**config.mk**
```make
export PLATFORM = ihp-sg13g2
export DESIGN_NAME = rps_match_engine
export DESIGN_NICKNAME = d
export VERILOG_FILES = /design/src/rtl/rps_match_engine.sv
export SDC_FILE = /design/constraint.sdc
export NUM_CORES = 1
export LEC_CHECK = 0
export BUFFER_PORTS_ARGS = -buffer_cell sg13g2_buf_2
export CORE_MARGIN = 20
export CORE_UTILIZATION = 49
export CTS_CLUSTER_DIAMETER = 80
export DETAILED_ROUTE_END_ITERATION = 7
export PLACE_DENSITY = 0.8
export SLEW_MARGIN = 20
export SYNTH_ARGS = -nofsm -noshare
export SYNTH_HDL_FRONTEND = slang
export SYNTH_SLANG_ARGS = --single-unit
```
**constraint.sdc**
```tcl
create_clock -name CLK -period 1.1 [get_ports CLK]
set_input_delay 0.055 -clock CLK [delete_from_list [all_inputs] [get_ports CLK]]
set_output_delay 0.055 -clock CLK [all_outputs]
set_load 0.01 [all_outputs]
```
**src/rtl/rps_match_engine.sv**
```systemverilog
// Rock-paper-scissors match controller: synchronises punch buttons, draws an unbiased
// CPU choice from a free-running LFSR, judges rounds, keeps scores and ends the match at WIN_SCORE.
module rps_match_engine #(
  parameter int                LFSR_W        = 16,
  parameter logic [LFSR_W-1:0] TAPS          = 16'hB400,
  parameter logic [LFSR_W-1:0] SEED          = 16'h0001,
  parameter int                REVEAL_CYCLES = 8,
  parameter int                WIN_SCORE     = 3,
  parameter int                SCORE_W       = 4,
  parameter int                ROUND_W       = 6
) (
  input  logic               CLK,
  input  logic               Clear,
  input  logic [2:0]         punch,
  input  logic               new_match,
  input  logic               force_en,
  input  logic [1:0]         force_choice,
  output logic [1:0]         player_choice,
  output logic [1:0]         cpu_choice,
  output logic [1:0]         result,
  output logic               result_valid,
  output logic [SCORE_W-1:0] player_score,
  output logic [SCORE_W-1:0] cpu_score,
  output logic [ROUND_W-1:0] round_cnt,
  output logic               match_over,
  output logic [LFSR_W-1:0]  lfsr
);

  localparam logic [2:0] S_WAIT_REL = 3'd0;
  localparam logic [2:0] S_IDLE     = 3'd1;
  localparam logic [2:0] S_DRAW     = 3'd2;
  localparam logic [2:0] S_JUDGE    = 3'd3;
  localparam logic [2:0] S_REVEAL   = 3'd4;
  localparam logic [2:0] S_OVER     = 3'd5;

  localparam int RC_W = (REVEAL_CYCLES > 1) ? $clog2(REVEAL_CYCLES) : 1;
  // An all-zero seed would lock the LFSR up forever.
  localparam logic [LFSR_W-1:0] SEED_EFF =
    (SEED == '0) ? {{(LFSR_W-1){1'b0}}, 1'b1} : SEED;

  logic [2:0]         r_state;
  logic [LFSR_W-1:0]  r_lfsr;
  logic [2:0]         r_p_s1;
  logic [2:0]         r_p_s;
  logic [2:0]         r_p_prev;
  logic [1:0]         r_player_choice;
  logic [1:0]         r_cpu_choice;
  logic [1:0]         r_result;
  logic [SCORE_W-1:0] r_player_score;
  logic [SCORE_W-1:0] r_cpu_score;
  logic [ROUND_W-1:0] r_round_cnt;
  logic [RC_W-1:0]    r_reveal_cnt;

  logic               w_p_onehot;
  logic               w_accept;
  logic [1:0]         w_punch_code;
  logic [1:0]         w_cpu_draw;
  logic [2:0]         w_diff;
  logic [1:0]         w_outcome;
  logic               w_win_reached;

  assign w_p_onehot = (r_p_s == 3'b001) || (r_p_s == 3'b010) || (r_p_s == 3'b100);
  // Requiring a released button the cycle before stops a held press from re-triggering.
  assign w_accept   = (r_state == S_IDLE) && (r_p_prev == 3'b000) && w_p_onehot;
  assign w_cpu_draw = force_en ? force_choice : r_lfsr[1:0];

  // NOTE: give every always_comb output a default first so no path infers a latch.
  always_comb begin
    w_punch_code = 2'b00;
    case (r_p_s)
      3'b010:  w_punch_code = 2'b01;
      3'b100:  w_punch_code = 2'b10;
      default: w_punch_code = 2'b00;
    endcase
  end

  // (player - cpu) mod 3; the +3 form stays non-negative for both inputs in 0..2.
  assign w_diff = (r_player_choice >= r_cpu_choice)
                ? {1'b0, r_player_choice} - {1'b0, r_cpu_choice}
                : {1'b0, r_player_choice} + 3'd3 - {1'b0, r_cpu_choice};

  always_comb begin
    w_outcome = 2'b11;
    case (w_diff)
      3'd1:    w_outcome = 2'b01;
      3'd2:    w_outcome = 2'b10;
      default: w_outcome = 2'b11;
    endcase
  end

  assign w_win_reached = (r_player_score == SCORE_W'(WIN_SCORE)) ||
                         (r_cpu_score    == SCORE_W'(WIN_SCORE));

  // NOTE: sequential state uses non-blocking assignments so all flops update together.
  always_ff @(posedge CLK or negedge Clear) begin
    if (!Clear) begin
      r_lfsr   <= SEED_EFF;
      r_p_s1   <= 3'b000;
      r_p_s    <= 3'b000;
      r_p_prev <= 3'b000;
    end else begin
      r_lfsr   <= {r_lfsr[LFSR_W-2:0], ^(r_lfsr & TAPS)};
      r_p_s1   <= punch;
      r_p_s    <= r_p_s1;
      r_p_prev <= r_p_s;
    end
  end

  always_ff @(posedge CLK or negedge Clear) begin
    if (!Clear) begin
      r_state         <= S_WAIT_REL;
      r_player_choice <= 2'b00;
      r_cpu_choice    <= 2'b00;
      r_result        <= 2'b00;
      r_player_score  <= '0;
      r_cpu_score     <= '0;
      r_round_cnt     <= '0;
      r_reveal_cnt    <= '0;
    end else if (new_match) begin
      r_state         <= S_WAIT_REL;
      r_player_choice <= 2'b00;
      r_cpu_choice    <= 2'b00;
      r_result        <= 2'b00;
      r_player_score  <= '0;
      r_cpu_score     <= '0;
      r_round_cnt     <= '0;
      r_reveal_cnt    <= '0;
    end else begin
      case (r_state)
        S_WAIT_REL: begin
          if (r_p_s == 3'b000) r_state <= S_IDLE;
        end
        S_IDLE: begin
          if (w_accept) begin
            r_player_choice <= w_punch_code;
            r_state         <= S_DRAW;
          end
        end
        S_DRAW: begin
          // Code 11 is rejected and redrawn so the three choices stay equally likely.
          if (w_cpu_draw != 2'b11) begin
            r_cpu_choice <= w_cpu_draw;
            r_state      <= S_JUDGE;
          end
        end
        S_JUDGE: begin
          r_result <= w_outcome;
          if (w_outcome == 2'b01) r_player_score <= r_player_score + SCORE_W'(1);
          if (w_outcome == 2'b10) r_cpu_score    <= r_cpu_score + SCORE_W'(1);
          r_round_cnt  <= r_round_cnt + ROUND_W'(1);
          r_reveal_cnt <= RC_W'(REVEAL_CYCLES - 1);
          r_state      <= S_REVEAL;
        end
        S_REVEAL: begin
          if (r_reveal_cnt == '0) r_state <= w_win_reached ? S_OVER : S_WAIT_REL;
          else                    r_reveal_cnt <= r_reveal_cnt - RC_W'(1);
        end
        S_OVER: begin
          r_state <= S_OVER;
        end
        default: r_state <= S_WAIT_REL;
      endcase
    end
  end

  assign player_choice = r_player_choice;
  assign cpu_choice    = r_cpu_choice;
  assign result        = r_result;
  assign result_valid  = (r_state == S_REVEAL) || (r_state == S_OVER);
  assign player_score  = r_player_score;
  assign cpu_score     = r_cpu_score;
  assign round_cnt     = r_round_cnt;
  assign match_over    = (r_state == S_OVER);
  assign lfsr          = r_lfsr;

endmodule
```
---- Word-level counts from Yosys, hierarchy flattened ----
Index checks and enable logic that the tools add are counted.
W data, S select, Z words.
word-level totals
  bits in registers ....................... 51
  input port bits ......................... 9
  output and inout port bits .............. 38
  word-level logic and storage cells ...... 95
cells by class
  $add $sub $neg .......................... 7
  $lt $le $gt $ge ......................... 1
  equality and inequality tests ........... 20
  muxes and demuxes ....................... 30
  reductions and logical operators ........ 25
operator list
  operator               number
  $mux W3                9
  $mux W4                6
  $mux W2                9
  $pmux W3 S6            1
  $reduce_xor A16 Y1     1
  $ne A3 B3 Y1 const B   5
  $reduce_bool A2 Y1     7
  $eq A3 B2 Y1 const B   4
  $logic_not A3 Y1       4
  $mux W6                2
  $reduce_and A2 Y1      5
  $eq A3 B1 Y1 const B   3
  $eq A3 B3 Y1 const B   3
  $add A4 B1 Y4 const B  2
  $eq A4 B2 Y1 const B   2
  $pmux W2 S2            2
  $add A6 B1 Y6 const B  1
  $pmux W3 S2            1
  $logic_or A1 B1 Y1     4
  $reduce_and A4 Y1      1
  $add A2 B2 Y3 const B  1
  $reduce_bool A3 Y1     1
  $sub A2 B2 Y3          1
  $sub A3 B1 Y3 const B  1
  other kinds (6)        7

---- Longest topological paths before layout ----
Gate-level depths: netlist (run 1).
  word-level depth ........................ 9
  mapped depth ............................ 6
  depth with buffers taken out ............ 5

---- Worst setup path before layout (run 1) ----
No wires, ideal clock.
  path kind ............................... register to register
  start point ............................. reg r_cpu_choice[1] (netlist: cpu_choice[1])
  end point ............................... reg r_cpu_score[3] (netlist: cpu_score[3])
  library setup time ...................... 0.118 ns
  data arrival time ....................... 1.051 ns
  data required time ...................... 0.982 ns
  path slack .............................. -0.069 ns
  cell stages (with the launch flop) ...... 6
  buffers on the path ..................... 0
  clock period less this slack ............ 1.169 ns
  path through ............................ dfrbpq_1 nand2b_1 mux2_1 a221oi_1 nand3_1 mux2_1
on the way
  cells in the longest elaborated chain, start to end .. 7
  elaborated cells between the ends (all ways) .. 10
  classes of those cells .................. 2 x add/sub; 1 x order compare; 3 x eq/ne; 2 x mux; 2 x reduce/logical
ends and longest elaborated chain
  what                                          RTL line  text
  from (decl)                                   47        logic [1:0] r_cpu_choice;
  from (signal assigned)                        142       r_cpu_choice <= w_cpu_draw;
  $sub A3 B2 Y3, or another cell as far along   80        : {1'b0, r_player_choice} + 3'd3 - {1'b0, r_cpu_choice};
  $mux W3 (*)                                   79        ? {1'b0, r_player_choice} - {1'b0, r_cpu_choice}
  $eq A3 B2 Y1 or $eq A3 B1 Y1 (tied branches)  84        case (w_diff)
  $pmux W2 S2 (*)                               84
  $eq A2 B2 Y1 (*)                              149       if (w_outcome == 2'b10) r_cpu_score <= r_cpu_score + SCORE_W'(1);
  $reduce_bool A2 Y1 (no source line) (*)       -
  $reduce_and A2 Y1 (no source line) (*)        -
  to (signal assigned)                          149
  to (decl)                                     50        logic [SCORE_W-1:0] r_cpu_score;
Every way passes the cells marked *; elsewhere a longest branch is shown, timed or not.
A chain may end at the register's enable or synchronous reset.

---- Worst setup path after layout (run 1) ----
  start point ............................. reg r_cpu_choice[0] (netlist: cpu_choice[0])
  end point ............................... reg r_cpu_score[3] (netlist: cpu_score[3])
The elaborated chain is that of the path after synthesis.

==> impl_results.md, run 1 <==
* Core footprint at 0.007762 mm2
* Mapped cell area at 0.003952 mm2
* GR Overflow Total at 0
* Seq/Total Area, Yosys at 0.6322
* Count leader, synth: dfrbpq_1
* Die Area at 0.01685 mm2
* Metal4 wire length at 160 um
* Seq cells post-synth at 51
* Clock Skew at 6.142 ps
* DR DRC count at 0
* Num tapcells at 0
* Num ports at 47
* Chip height at 129.8 um
* DIE WIDTH at 129.8 um
* Rows at 23
* Simple-gate share of the synthesized area at 0.1749
* Clock slew at reported path FFs at 50 ps
* Drt pass-1 iters at 4
* Slew Limit Fails at 0
* Syn Area/Cell at 19.86 um2
* First-pass GRT wire length at 10.53 mm
* Multiplexer share of the synthesized area at 0.04132
* R2R Setup Slk at -30 ps
* Total power at 0.003284 W
* Share of the synthesized area in the top cell type at 0.6322
* Dpl ws at -0.5437 ps
* Final net count at 294
* Ant diodes at 0
* Reg2Reg Depth at 6
* Fraction of layout cells with a size suffix above 1 at 0.2379
* Leak at 213.2 nW
* Largest area contributor in the synthesized netlist: dfrbpq_1
* Post-Route Setup TNS at -25.66 ps
* Failing checks: negative setup slack
* P&R area growth vs syn at 21.03%
* Compound-cell area share of the yosys netlist at 0.06566
* Post-synthesis cell type count at 23
* HPWL after DPL at 5.169 mm
* Max frequency at 888.8 MHz
* Main combinational cell family by area after synthesis: simple AND/OR/NAND/NOR gates
* Metal3 routed WL at 2.981 mm
* Avg WL per Cell at 23.53 um
* Crit-path max FO at 6
* PwrDens at 686.7 mW/mm2
* CTS tree: built
* Metal2 Routed Length at 3.668 mm
* Slew @ Worst Pin at 231.8 ps
* Final worst slack at -25.17 ps
* Worst path arrival time at 1250 ps
* Antenna violations before repair at 0
* Via count at 1645
* Drt initial violations at 95
* Syn. warnings at 1
* Worst Path Required at 1220 ps
* Clock latency on the worst-skew pair at 230 ps
* Vias per Instance at 5.672
* CTS Buffer Depth at 2
* Routability Congestion at 0.5169
* Number of setup violations in the final report at 2
* Worst Hold Class: in2async
* Most frequent cells after synthesis: dfrbpq_1, nor2_1, nor3_1
* Vias in the first global route at 1654
* Worst Path Class, Setup: reg2reg
* Final Cycle Share at 1.023
* Max_cap viols at 0
* Worst slew margin at 0.9075
* Htree depth at 3
* Clk root buf: buf_4
* Total GRT Usage at 0.05686
* Routed WL at 6.824 mm
* Final hold vios at 0
* # clock sinks at 51
* Net Count, Synth at 208
* Starting Density at 0.5091
* Max rail drop VDD at 4.920 mV
* CTS buffer count at 9
* Crit start category: flop
* CP Capture Type: flop
* Post-synthesis xor/xnor area fraction at 0.04775
* Max-fanout violation count at 0
* Leading register cell type out of synthesis: dfrbpq_1
* Largest net degree at the start of global routing at 9
* Min Tclk post-route at 1125 ps
* Mapped Cells at 199
* Outcome: complete, but fails checks
* Top cells by area, synth: dfrbpq_1, nor2_1, mux2_1
* I/O Buffers at 46
* Final ANT Viol Nets at 0
* Unrepaired setup endpoints after global routing: yes
## cell type report
class | count | area (um2)
Clock buffer | 11 | 145.2
Clock inverter | 5 | 27.22
Fill cell | 390 | 2979
Inverter | 13 | 72.58
Multi-Input combinational cell | 129 | 1325
Sequential cell | 51 | 2508
Timing Repair Buffer | 81 | 705.8
## per-stage QoR
stage / area [um2] / utilization / hold WS, ps / cells
2_1_floorplan: 3957 / - / 87.23 / 199
3_3_place_gp: 4476 / 0.5767 / 145.7 / 263
3_5_place_dp: 4476 / 0.5767 / 147.0 / 263
4_1_cts: 4741 / 0.6108 / 47.81 / 288
5_1_grt: 4783 / 0.6162 / 29.15 / 290
6_report: 4783 / 0.6162 / 56.81 / 290
## what timing repair did
item,in CTS,in global routing
setup buffers,6,2
hold buffers,3,0
endpoints found under the setup margin,1,14
resized for setup,0,7
hold endpoints to repair,3,0
pin swaps,1,6
## flip-flops by register name, indices dropped and copies added (netlist names)
signal	cells
cpu_choice	2
cpu_score	4
lfsr	16
player_choice	2
player_score	4
r_p_prev	3
r_p_s	3
r_p_s1	3
r_reveal_cnt	3
r_state	3
result	2
round_cnt	6
## kinds of logic (layout without fill, tap and decap cells)
group / after synthesis / after routing
buffers and inverters: 19 / 110
XOR/XNOR: 13 / 13
flip-flops: 51 / 51
AO/OA/AOI/OAI: 24 / 24
multiplexers: 9 / 9
AND/OR/NAND/NOR: 83 / 83
## worst max-delay path, stage by stage, from the launching register on
cell and delay, ps:
dfrbpq_2 210, inv_2 50, mux2_1 180, a221oi_1 190, buf_2 160, nand3_1 90, mux2_1 140
## placed cells by master (no fill, tap or decap), types with 2 or more instances in the layout
cell type,netlist,routed
a21o_1,4,4
a221oi_1,5,5
xor2_1,4,4
nor4_1,2,2
nor2b_1,7,7
and2_1,3,3
nor2_1,28,27
nand2_1,13,12
nor3_1,15,13
nand4_1,3,3
nand2b_1,5,5
buf_1,3,30
inv_1,12,17
a21oi_1,8,8
dfrbpq_1,51,46
o21ai_1,7,7
buf_4,0,9
xnor2_1,9,9
dlygate4sd3_1,0,3
dfrbpq_2,0,5
mux2_1,9,9
nand3_1,6,6
nor3_2,0,2
buf_2,1,50
## report_power, final
part	total, W	internal, W	switching, W
logic	0.0000901	0.0000333	0.0000568
clock network	0.000725	0.000335	0.000389
registers	0.00247	0.00246	0.00000873
total	0.00328	0.00283	0.000455
## layer usage
layer | global-route usage | share of wire | vias to the layer above
Metal2 | 0.1467 | 0.54 | 711
Metal1 | - | - | 888
Metal4 | 0 | 0.023 | 4
Metal5 | 0 | 0.0021 | -
Metal3 | 0.08831 | 0.44 | 42
## path summary, 6_finish.rpt
kind / endpoint / startpoint
max reg2reg: cpu_score[3]$_DFFE_PN0P_ / cpu_choice[0]$_DFFE_PN0P_
min in group CLK: r_state[0]$_DFFE_PN0P_ / new_match
max: cpu_score[3]$_DFFE_PN0P_ / cpu_choice[0]$_DFFE_PN0P_
max in group asynchronous: lfsr[1]$_DFF_PN0_ / Clear
min reg2reg: r_p_s[0]$_DFF_PN0_ / r_p_s1[0]$_DFF_PN0_
min: round_cnt[4]$_DFFE_PN0P_ / Clear
Power figures use the tool's default switching activity.
==> inputs of run 2 (changes only) <==
--- a/config.mk
+++ b/config.mk
@@ -11,6 +11,7 @@
 export CTS_CLUSTER_DIAMETER = 80
 export DETAILED_ROUTE_END_ITERATION = 7
 export PLACE_DENSITY = 0.8
+export RECOVER_POWER = 25
 export SLEW_MARGIN = 20
 export SYNTH_ARGS = -nofsm -noshare
 export SYNTH_HDL_FRONTEND = slang
==> run 2 against run 1 <==
Effect of this change:
- the flow still finishes with violations (negative setup slack)
- cell area about the same
- critical path depth unchanged
- critical endpoint unchanged
- worst setup slack lost 2.2 ps
- combinational power down 1%
- sequential share of layout area about the same
- utilization hardly changed
- die area did not move
- wire length decreased by 0.10%
==> impl_results.md, run 2 (synthesis gave the netlist of run 1 again) <==
* Failing checks: negative setup slack (unchanged)
* Worst slew margin at 0.9073 (was 0.9075)
* First-pass GRT wire length at 10.53 mm (unchanged)
* CP max stage delay at 210 ps (about the same)
* DR DRC count at 0 (unchanged)
* Drt pass-1 iters at 4 (unchanged)
* Max FFs per register at 16 (unchanged)
* GR Overflow Total at 0 (unchanged)
* Htree depth at 3 (unchanged)
* Chip height at 129.8 um (unchanged)
* Worst Path Class, Setup: reg2reg (unchanged)
* Drt initial violations at 114 (was 95)
* Final hold vios at 0 (unchanged)
* Number of buffers and inverters on the critical path at 2 (unchanged)
* Final net count at 294 (unchanged)
* Clock slew at reported path FFs at 50 ps (about the same)
* Core footprint at 0.007762 mm2 (unchanged)
* Worst path arrival time at 1250 ps (about the same)
* Worst path slowest cell: dfrbpq_2 (unchanged)
* Clock Skew at 5.962 ps (was 6.142 ps)
* Via count at 1634 (was 1645)
* Worst Hold Class: in2reg (was in2async)
* Vias in the first global route at 1654 (unchanged)
* Max rail drop VDD at 4.915 mV (was 4.920 mV)
* Routability Congestion at 0.5169 (unchanged)
* CTS buffer count at 9 (unchanged)
* I/O Buffers at 46 (unchanged)
* Clk root buf: buf_4 (unchanged)
* Antenna violations before repair at 0 (unchanged)
* Crit start category: flop (unchanged)
* Leak at 213.0 nW (was 213.2 nW)
* CTS Buffer Depth at 2 (unchanged)
* HPWL after DPL at 5.169 mm (unchanged)
* Total power at 0.003284 W (about the same)
* Die Area at 0.01685 mm2 (unchanged)
* Final ANT Viol Nets at 0 (unchanged)
* Number of setup violations in the final report at 2 (unchanged)
* Starting Density at 0.5091 (unchanged)
* CP cell instances: inv_2 > mux2_1 > a221oi_1 > buf_2 > nand3_1 > mux2_1 (unchanged)
* Outcome: complete, but fails checks (unchanged)
* Post-layout util at 0.6157 (was 0.6162)
* P&R area growth vs syn at 20.94% (was 21.03%)
* Worst Path Required at 1220 ps (about the same)
* Commonest cells after routing, fill and taps aside: buf_2, dfrbpq_1, buf_1, nor2_1, inv_1 (unchanged)
* Vias per Instance at 5.634 (was 5.672)
* Max frequency at 887.0 MHz (was 888.8 MHz)
* Most common library cell in the layout ignoring fill and taps: buf_2 (unchanged)
* Final Cycle Share at 1.025 (was 1.023)
* Cell family with most CP delay: multiplexers (unchanged)
* Max_cap viols at 0 (unchanged)
* DIE WIDTH at 129.8 um (unchanged)
* Slew Limit Fails at 0 (unchanged)
* Fraction of layout cells with a size suffix above 1 at 0.2310 (was 0.2379)
* Routed WL at 6.817 mm (was 6.824 mm)
* Min Tclk post-route at 1127 ps (was 1125 ps)
* Final worst slack at -27.37 ps (was -25.17 ps)
* # clock sinks at 51 (unchanged)
* Most used cell, CP: mux2_1 (unchanged)
* Num ports at 47 (unchanged)
* Ant diodes at 0 (unchanged)
* Max-fanout violation count at 0 (unchanged)
* CTS tree: built (unchanged)
* Clock latency on the worst-skew pair at 230 ps (about the same)
* Unrepaired setup endpoints after global routing: yes (unchanged)
* Rows at 23 (unchanged)
* Crit-path max FO at 6 (unchanged)
* Slew @ Worst Pin at 232.5 ps (was 231.8 ps)
* Largest net degree at the start of global routing at 9 (unchanged)
* Avg WL per Cell at 23.51 um (was 23.53 um)
* CP Capture Type: flop (unchanged)
* Num tapcells at 0 (unchanged)
* PwrDens at 687.1 mW/mm2 (was 686.7 mW/mm2)
* Total GRT Usage at 0.05686 (unchanged)
-- run 2: worst register-to-register path: cells and delay by family (launching register included) --
kind / cells / stage delay [ps]
flip-flops: 1 / 210
AO/OA/AOI/OAI: 1 / 190
buffers and inverters: 2 / 210
multiplexers: 2 / 320
AND/OR/NAND/NOR: 1 / 90
-- run 2: metrics by stage --
| step | setup TNS, ps | cells | area (um2) | setup slack [ps] | hold slack, ps |
|---|---|---|---|---|---|
| 6_report | -30.01 | 290 | 4779 | -27.37 | 103.7 |
| 5_1_grt | -232.1 | 290 | 4779 | -92.13 | 90.09 |
| 4_1_cts | -7.764 | 288 | 4741 | -7.764 | 47.81 |
| 3_5_place_dp | -0.5437 | 263 | 4476 | -0.5437 | 147.0 |
| 3_3_place_gp | 0 | 263 | 4476 | 29.91 | 145.7 |
| 2_1_floorplan | -15.12 | 199 | 3957 | -15.12 | 87.23 |
-- run 2: cell type report --
type | instances | area [um2]
fill | 391 | 2983
sequential | 51 | 2508
multi-input combinational | 129 | 1325
timing repair buffer | 81 | 702.2
clock buffer | 11 | 145.2
inverter | 13 | 72.58
clock inverter | 5 | 27.22
-- run 2: final timing paths --
kind	startpoint	to	slack, ps	depth (start not counted)
max	cpu_choice[0]$_DFFE_PN0P_	cpu_score[3]$_DFFE_PN0P_	-30	6
min	new_match	r_state[0]$_DFFE_PN0P_	100	4
max reg2reg	cpu_choice[0]$_DFFE_PN0P_	cpu_score[3]$_DFFE_PN0P_	-30	6
min reg2reg	r_p_s1[0]$_DFF_PN0_	r_p_s[0]$_DFF_PN0_	200	0
max in group asynchronous	Clear	lfsr[1]$_DFF_PN0_	530	3
min in group asynchronous	Clear	round_cnt[4]$_DFFE_PN0P_	130	1
-- run 2: what timing repair did --
action	CTS	global route
endpoints found under the setup margin	1	14
hold buffers	3	0
setup buffers	6	2
gates resized for setup	0	7
pin swaps	1	6
endpoints found under the hold margin	3	0
cloned	0	0
-- run 2: layer usage --
layer   vias to the layer above  wire [um]  GRT usage
Metal5                        -          3          0
Metal4                        2        161          0
Metal3                       35       2990    0.08831
Metal2                      707       3661     0.1467
Metal1                      890          -          -
-- run 2: report_power, final --
group / internal (W) / switching (W)
sequential: 0.00246 / 0.00000858
combinational: 0.0000325 / 0.0000567
clock: 0.000335 / 0.000390
==> inputs of run 3 (changes only) <==
--- a/config.mk
+++ b/config.mk
@@ -5,12 +5,13 @@
 export SDC_FILE = /design/constraint.sdc
 export NUM_CORES = 1
 export LEC_CHECK = 0
-export BUFFER_PORTS_ARGS = -buffer_cell sg13g2_buf_2
 export CORE_MARGIN = 20
-export CORE_UTILIZATION = 49
+export CORE_UTILIZATION = 54
 export CTS_CLUSTER_DIAMETER = 80
 export DETAILED_ROUTE_END_ITERATION = 7
-export PLACE_DENSITY = 0.8
+export DONT_BUFFER_PORTS = 1
+export GPL_TIMING_DRIVEN = 0
+export PLACE_DENSITY = 0.76
 export RECOVER_POWER = 25
 export SLEW_MARGIN = 20
 export SYNTH_ARGS = -nofsm -noshare
==> constraint.sdc (replaced) <==
create_clock -name CLK -period 1.2 [get_ports CLK]
set_input_delay 0.06 -clock CLK [delete_from_list [all_inputs] [get_ports CLK]]
set_output_delay 0.06 -clock CLK [all_outputs]
set_load 0.01 [all_outputs]
==> run 3 against run 2 <==
Effect of this change:
- the flow finishes with violations (max-fanout violations)
- non-clock buffer count down 53
- via count down 5.6%
- critical path depth up 1
- highest routed layer is now Metal4
- utilization up 3.6 points
- critical endpoint is now player_score[1]$_DFFE_PN0P_
- cell count down 19%
==> impl_results.md, run 3 (synthesis gave the netlist of run 1 again) <==
* Final net count at 241 (was 294)
* Rows at 21 (was 23)
* Most common library cell in the layout ignoring fill and taps: dfrbpq_1 (was buf_2)
* CTS tree: built (unchanged)
* Routed WL at 6.920 mm (was 6.817 mm)
* Ant diodes at 0 (unchanged)
* Outcome: complete, but fails checks (unchanged)
* Metal3 routed WL at 2.716 mm (was 2.990 mm)
* I/O Buffers at 0 (was 46)
* CP endpoint: player_score[1]$_DFFE_PN0P_ (was cpu_score[3]$_DFFE_PN0P_)
* Largest net degree at the start of global routing at 52 (was 9)
* P&R area growth vs syn at 11.29% (was 20.94%)
* Starting Density at 0.5860 (was 0.5091)
* Total GRT Usage at 0.06158 (was 0.05686)
* Worst slew margin at 0.7326 (was 0.9073)
* Max_cap viols at 0 (unchanged)
* Post-route cell area at 0.004398 mm2 (was 0.004779 mm2)
* Clock slew at reported path FFs at 50 ps (about the same)
* Clock latency on the worst-skew pair at 220 ps (was 230 ps)
* Commonest cells after routing, fill and taps aside: dfrbpq_1, nor2_1, inv_1 (was buf_2, dfrbpq_1, buf_1, nor2_1, inv_1)
* Min Tclk post-route at 1166 ps (was 1127 ps)
* Fraction of layout cells with a size suffix above 1 at 0.1277 (was 0.2310)
* Max rail drop VDD at 3.240 mV (was 4.915 mV)
* Max frequency at 857.6 MHz (was 887.0 MHz)
* Max FFs per register at 16 (unchanged)
* Final ANT Viol Nets at 0 (unchanged)
* Crit-path max FO at 7 (was 6)
* # clock sinks at 51 (unchanged)
* Slew Limit Fails at 0 (unchanged)
* Failing checks: max-fanout violations (was negative setup slack)
* Max-fanout violation count at 1 (was 0)
* Num tapcells at 0 (unchanged)
* Metal4 wire length at 344 um (was 161 um)
* First-pass GRT wire length at 10.69 mm (was 10.53 mm)
* Worst Hold Class: in2reg (unchanged)
* Avg WL per Cell at 29.45 um (was 23.51 um)
* PwrDens at 677.8 mW/mm2 (was 687.1 mW/mm2)
* Routability Congestion at 0.5171 (was 0.5169)
* Worst setup startpoint: cpu_choice[1]$_DFFE_PN0P_ (was cpu_choice[0]$_DFFE_PN0P_)
* CP Capture Type: flop (unchanged)
* Placed Area at 0.003995 mm2 (was 0.004476 mm2)
* Htree depth at 3 (unchanged)
* Antenna violations before repair at 0 (unchanged)
* Num ports at 47 (unchanged)
* DR DRC count at 0 (unchanged)
* Number of setup violations in the final report at 0 (was 2)
* Worst Path Class, Setup: reg2reg (unchanged)
* CTS buffer count at 9 (unchanged)
* Crit start category: flop (unchanged)
* DIE WIDTH at 125.5 um (was 129.8 um)
* Leak at 171.0 nW (was 213.0 nW)
* Worst Path Required at 1310 ps (was 1220 ps)
* HPWL after DPL at 4.942 mm (was 5.169 mm)
* Worst r2r dst: player_score[1]$_DFFE_PN0P_ (was cpu_score[3]$_DFFE_PN0P_)
* Clock Skew at 5.088 ps (was 5.962 ps)
* Clk root buf: buf_4 (unchanged)
* Final worst slack at 33.95 ps (was -27.37 ps)
* Dpl ws at -345.9 ps (was -0.5437 ps)
* Chip height at 125.5 um (was 129.8 um)
* Drt pass-1 iters at 4 (unchanged)
* Core footprint at 0.006744 mm2 (was 0.007762 mm2)
* GR Overflow Total at 0 (unchanged)
* CTS Buffer Depth at 2 (unchanged)
* Via count at 1542 (was 1634)
* Worst reg2reg startpoint: cpu_choice[1]$_DFFE_PN0P_ (was cpu_choice[0]$_DFFE_PN0P_)
* Final Cycle Share at 0.9717 (was 1.025)
* R2R Setup Slk at 30 ps (was -30 ps)
* Unrepaired setup endpoints after global routing: no (was yes)
* Reg2Reg Depth at 7 (was 6)
* Final hold vios at 0 (unchanged)
* Vias in the first global route at 1550 (was 1654)
* Metal2 Routed Length at 3.859 mm (was 3.661 mm)
* Slew @ Worst Pin at 670.5 ps (was 232.5 ps)
* Die Area at 0.01576 mm2 (was 0.01685 mm2)
* Worst path arrival time at 1270 ps (was 1250 ps)
* Drt initial violations at 69 (was 114)
* Vias per Instance at 6.562 (was 5.634)
[run 3: cell count changes in the layout (fill, tap and decap cells not counted), moves of 2 or more]
| cell | change |
|---|---|
| buf_2 | -42 |
| buf_1 | -20 |
| buf_8 | +4 |
| dlygate4sd3_1 | +2 |
[run 3: routing by layer]
| metal | up-vias | part of all wire | GRT usage |
|---|---|---|---|
| Metal2 | 695 | 0.56 | 0.1687 |
| Metal5 | - | 0 | 0 |
| Metal1 | 785 | - | - |
| Metal3 | 62 | 0.39 | 0.08723 |
| Metal4 | 0 | 0.050 | 0.0008958 |
[run 3: timing repair]
item	in CTS	in global routing
resized for setup	6	9
hold endpoints to repair	59	52
pin swaps	1	3
endpoints found under the setup margin	18	15
setup buffers	9	1
hold buffers	4	2
[run 3: stage by stage]
step	hold slack (ps)	total power [W]	TNS [ps]	cells	utilization
finish	80.55	0.002981	0	235	0.6521
CTS	-58.35	0.002974	0	232	0.6406
floorplan	92.23	0.002322	0	199	-
detailed placement	92.40	0.002335	-3163	205	0.5924
global placement	92.41	0.002329	-379.6	199	0.5860
global route	81.39	0.003065	0	235	0.6521
[run 3: area by class of cell]
type / instances / area [um2]
multi-input combinational: 129 / 1328
timing repair buffer: 22 / 254.0
buffer: 6 / 78.02
clock buffer: 9 / 130.6
clock inverter: 5 / 27.22
inverter: 13 / 72.58
sequential: 51 / 2508
fill: 324 / 2346
[run 3: worst min path at each step]
stage / from / endpoint / slack (ps) / cells after the start
after floorplan: punch[0] / r_p_s1[0]$_DFF_PN0_ / 90 / 0
after global placement: punch[1] / r_p_s1[1]$_DFF_PN0_ / 90 / 0
after detailed placement: punch[0] / r_p_s1[0]$_DFF_PN0_ / 90 / 0
after CTS: Clear / round_cnt[2]$_DFFE_PN0P_ / -60 / 0
after global routing: force_en / cpu_choice[1]$_DFFE_PN0P_ / 80 / 4
final: force_en / cpu_choice[1]$_DFFE_PN0P_ / 80 / 4
[run 3: power breakdown]
part	internal (W)	switching [W]
clock network	0.000289	0.000347
registers	0.00226	0.00000634
logic	0.0000320	0.0000503
total	0.00258	0.000404
[run 3: critical path, cell delays in order (launching register included)]
cell	delay, ps
dfrbpq_2	240
nand2b_1	110
mux2_1	150
buf_1	80
a221oi_1	140
buf_2	140
nand2_2	60
mux2_1	130
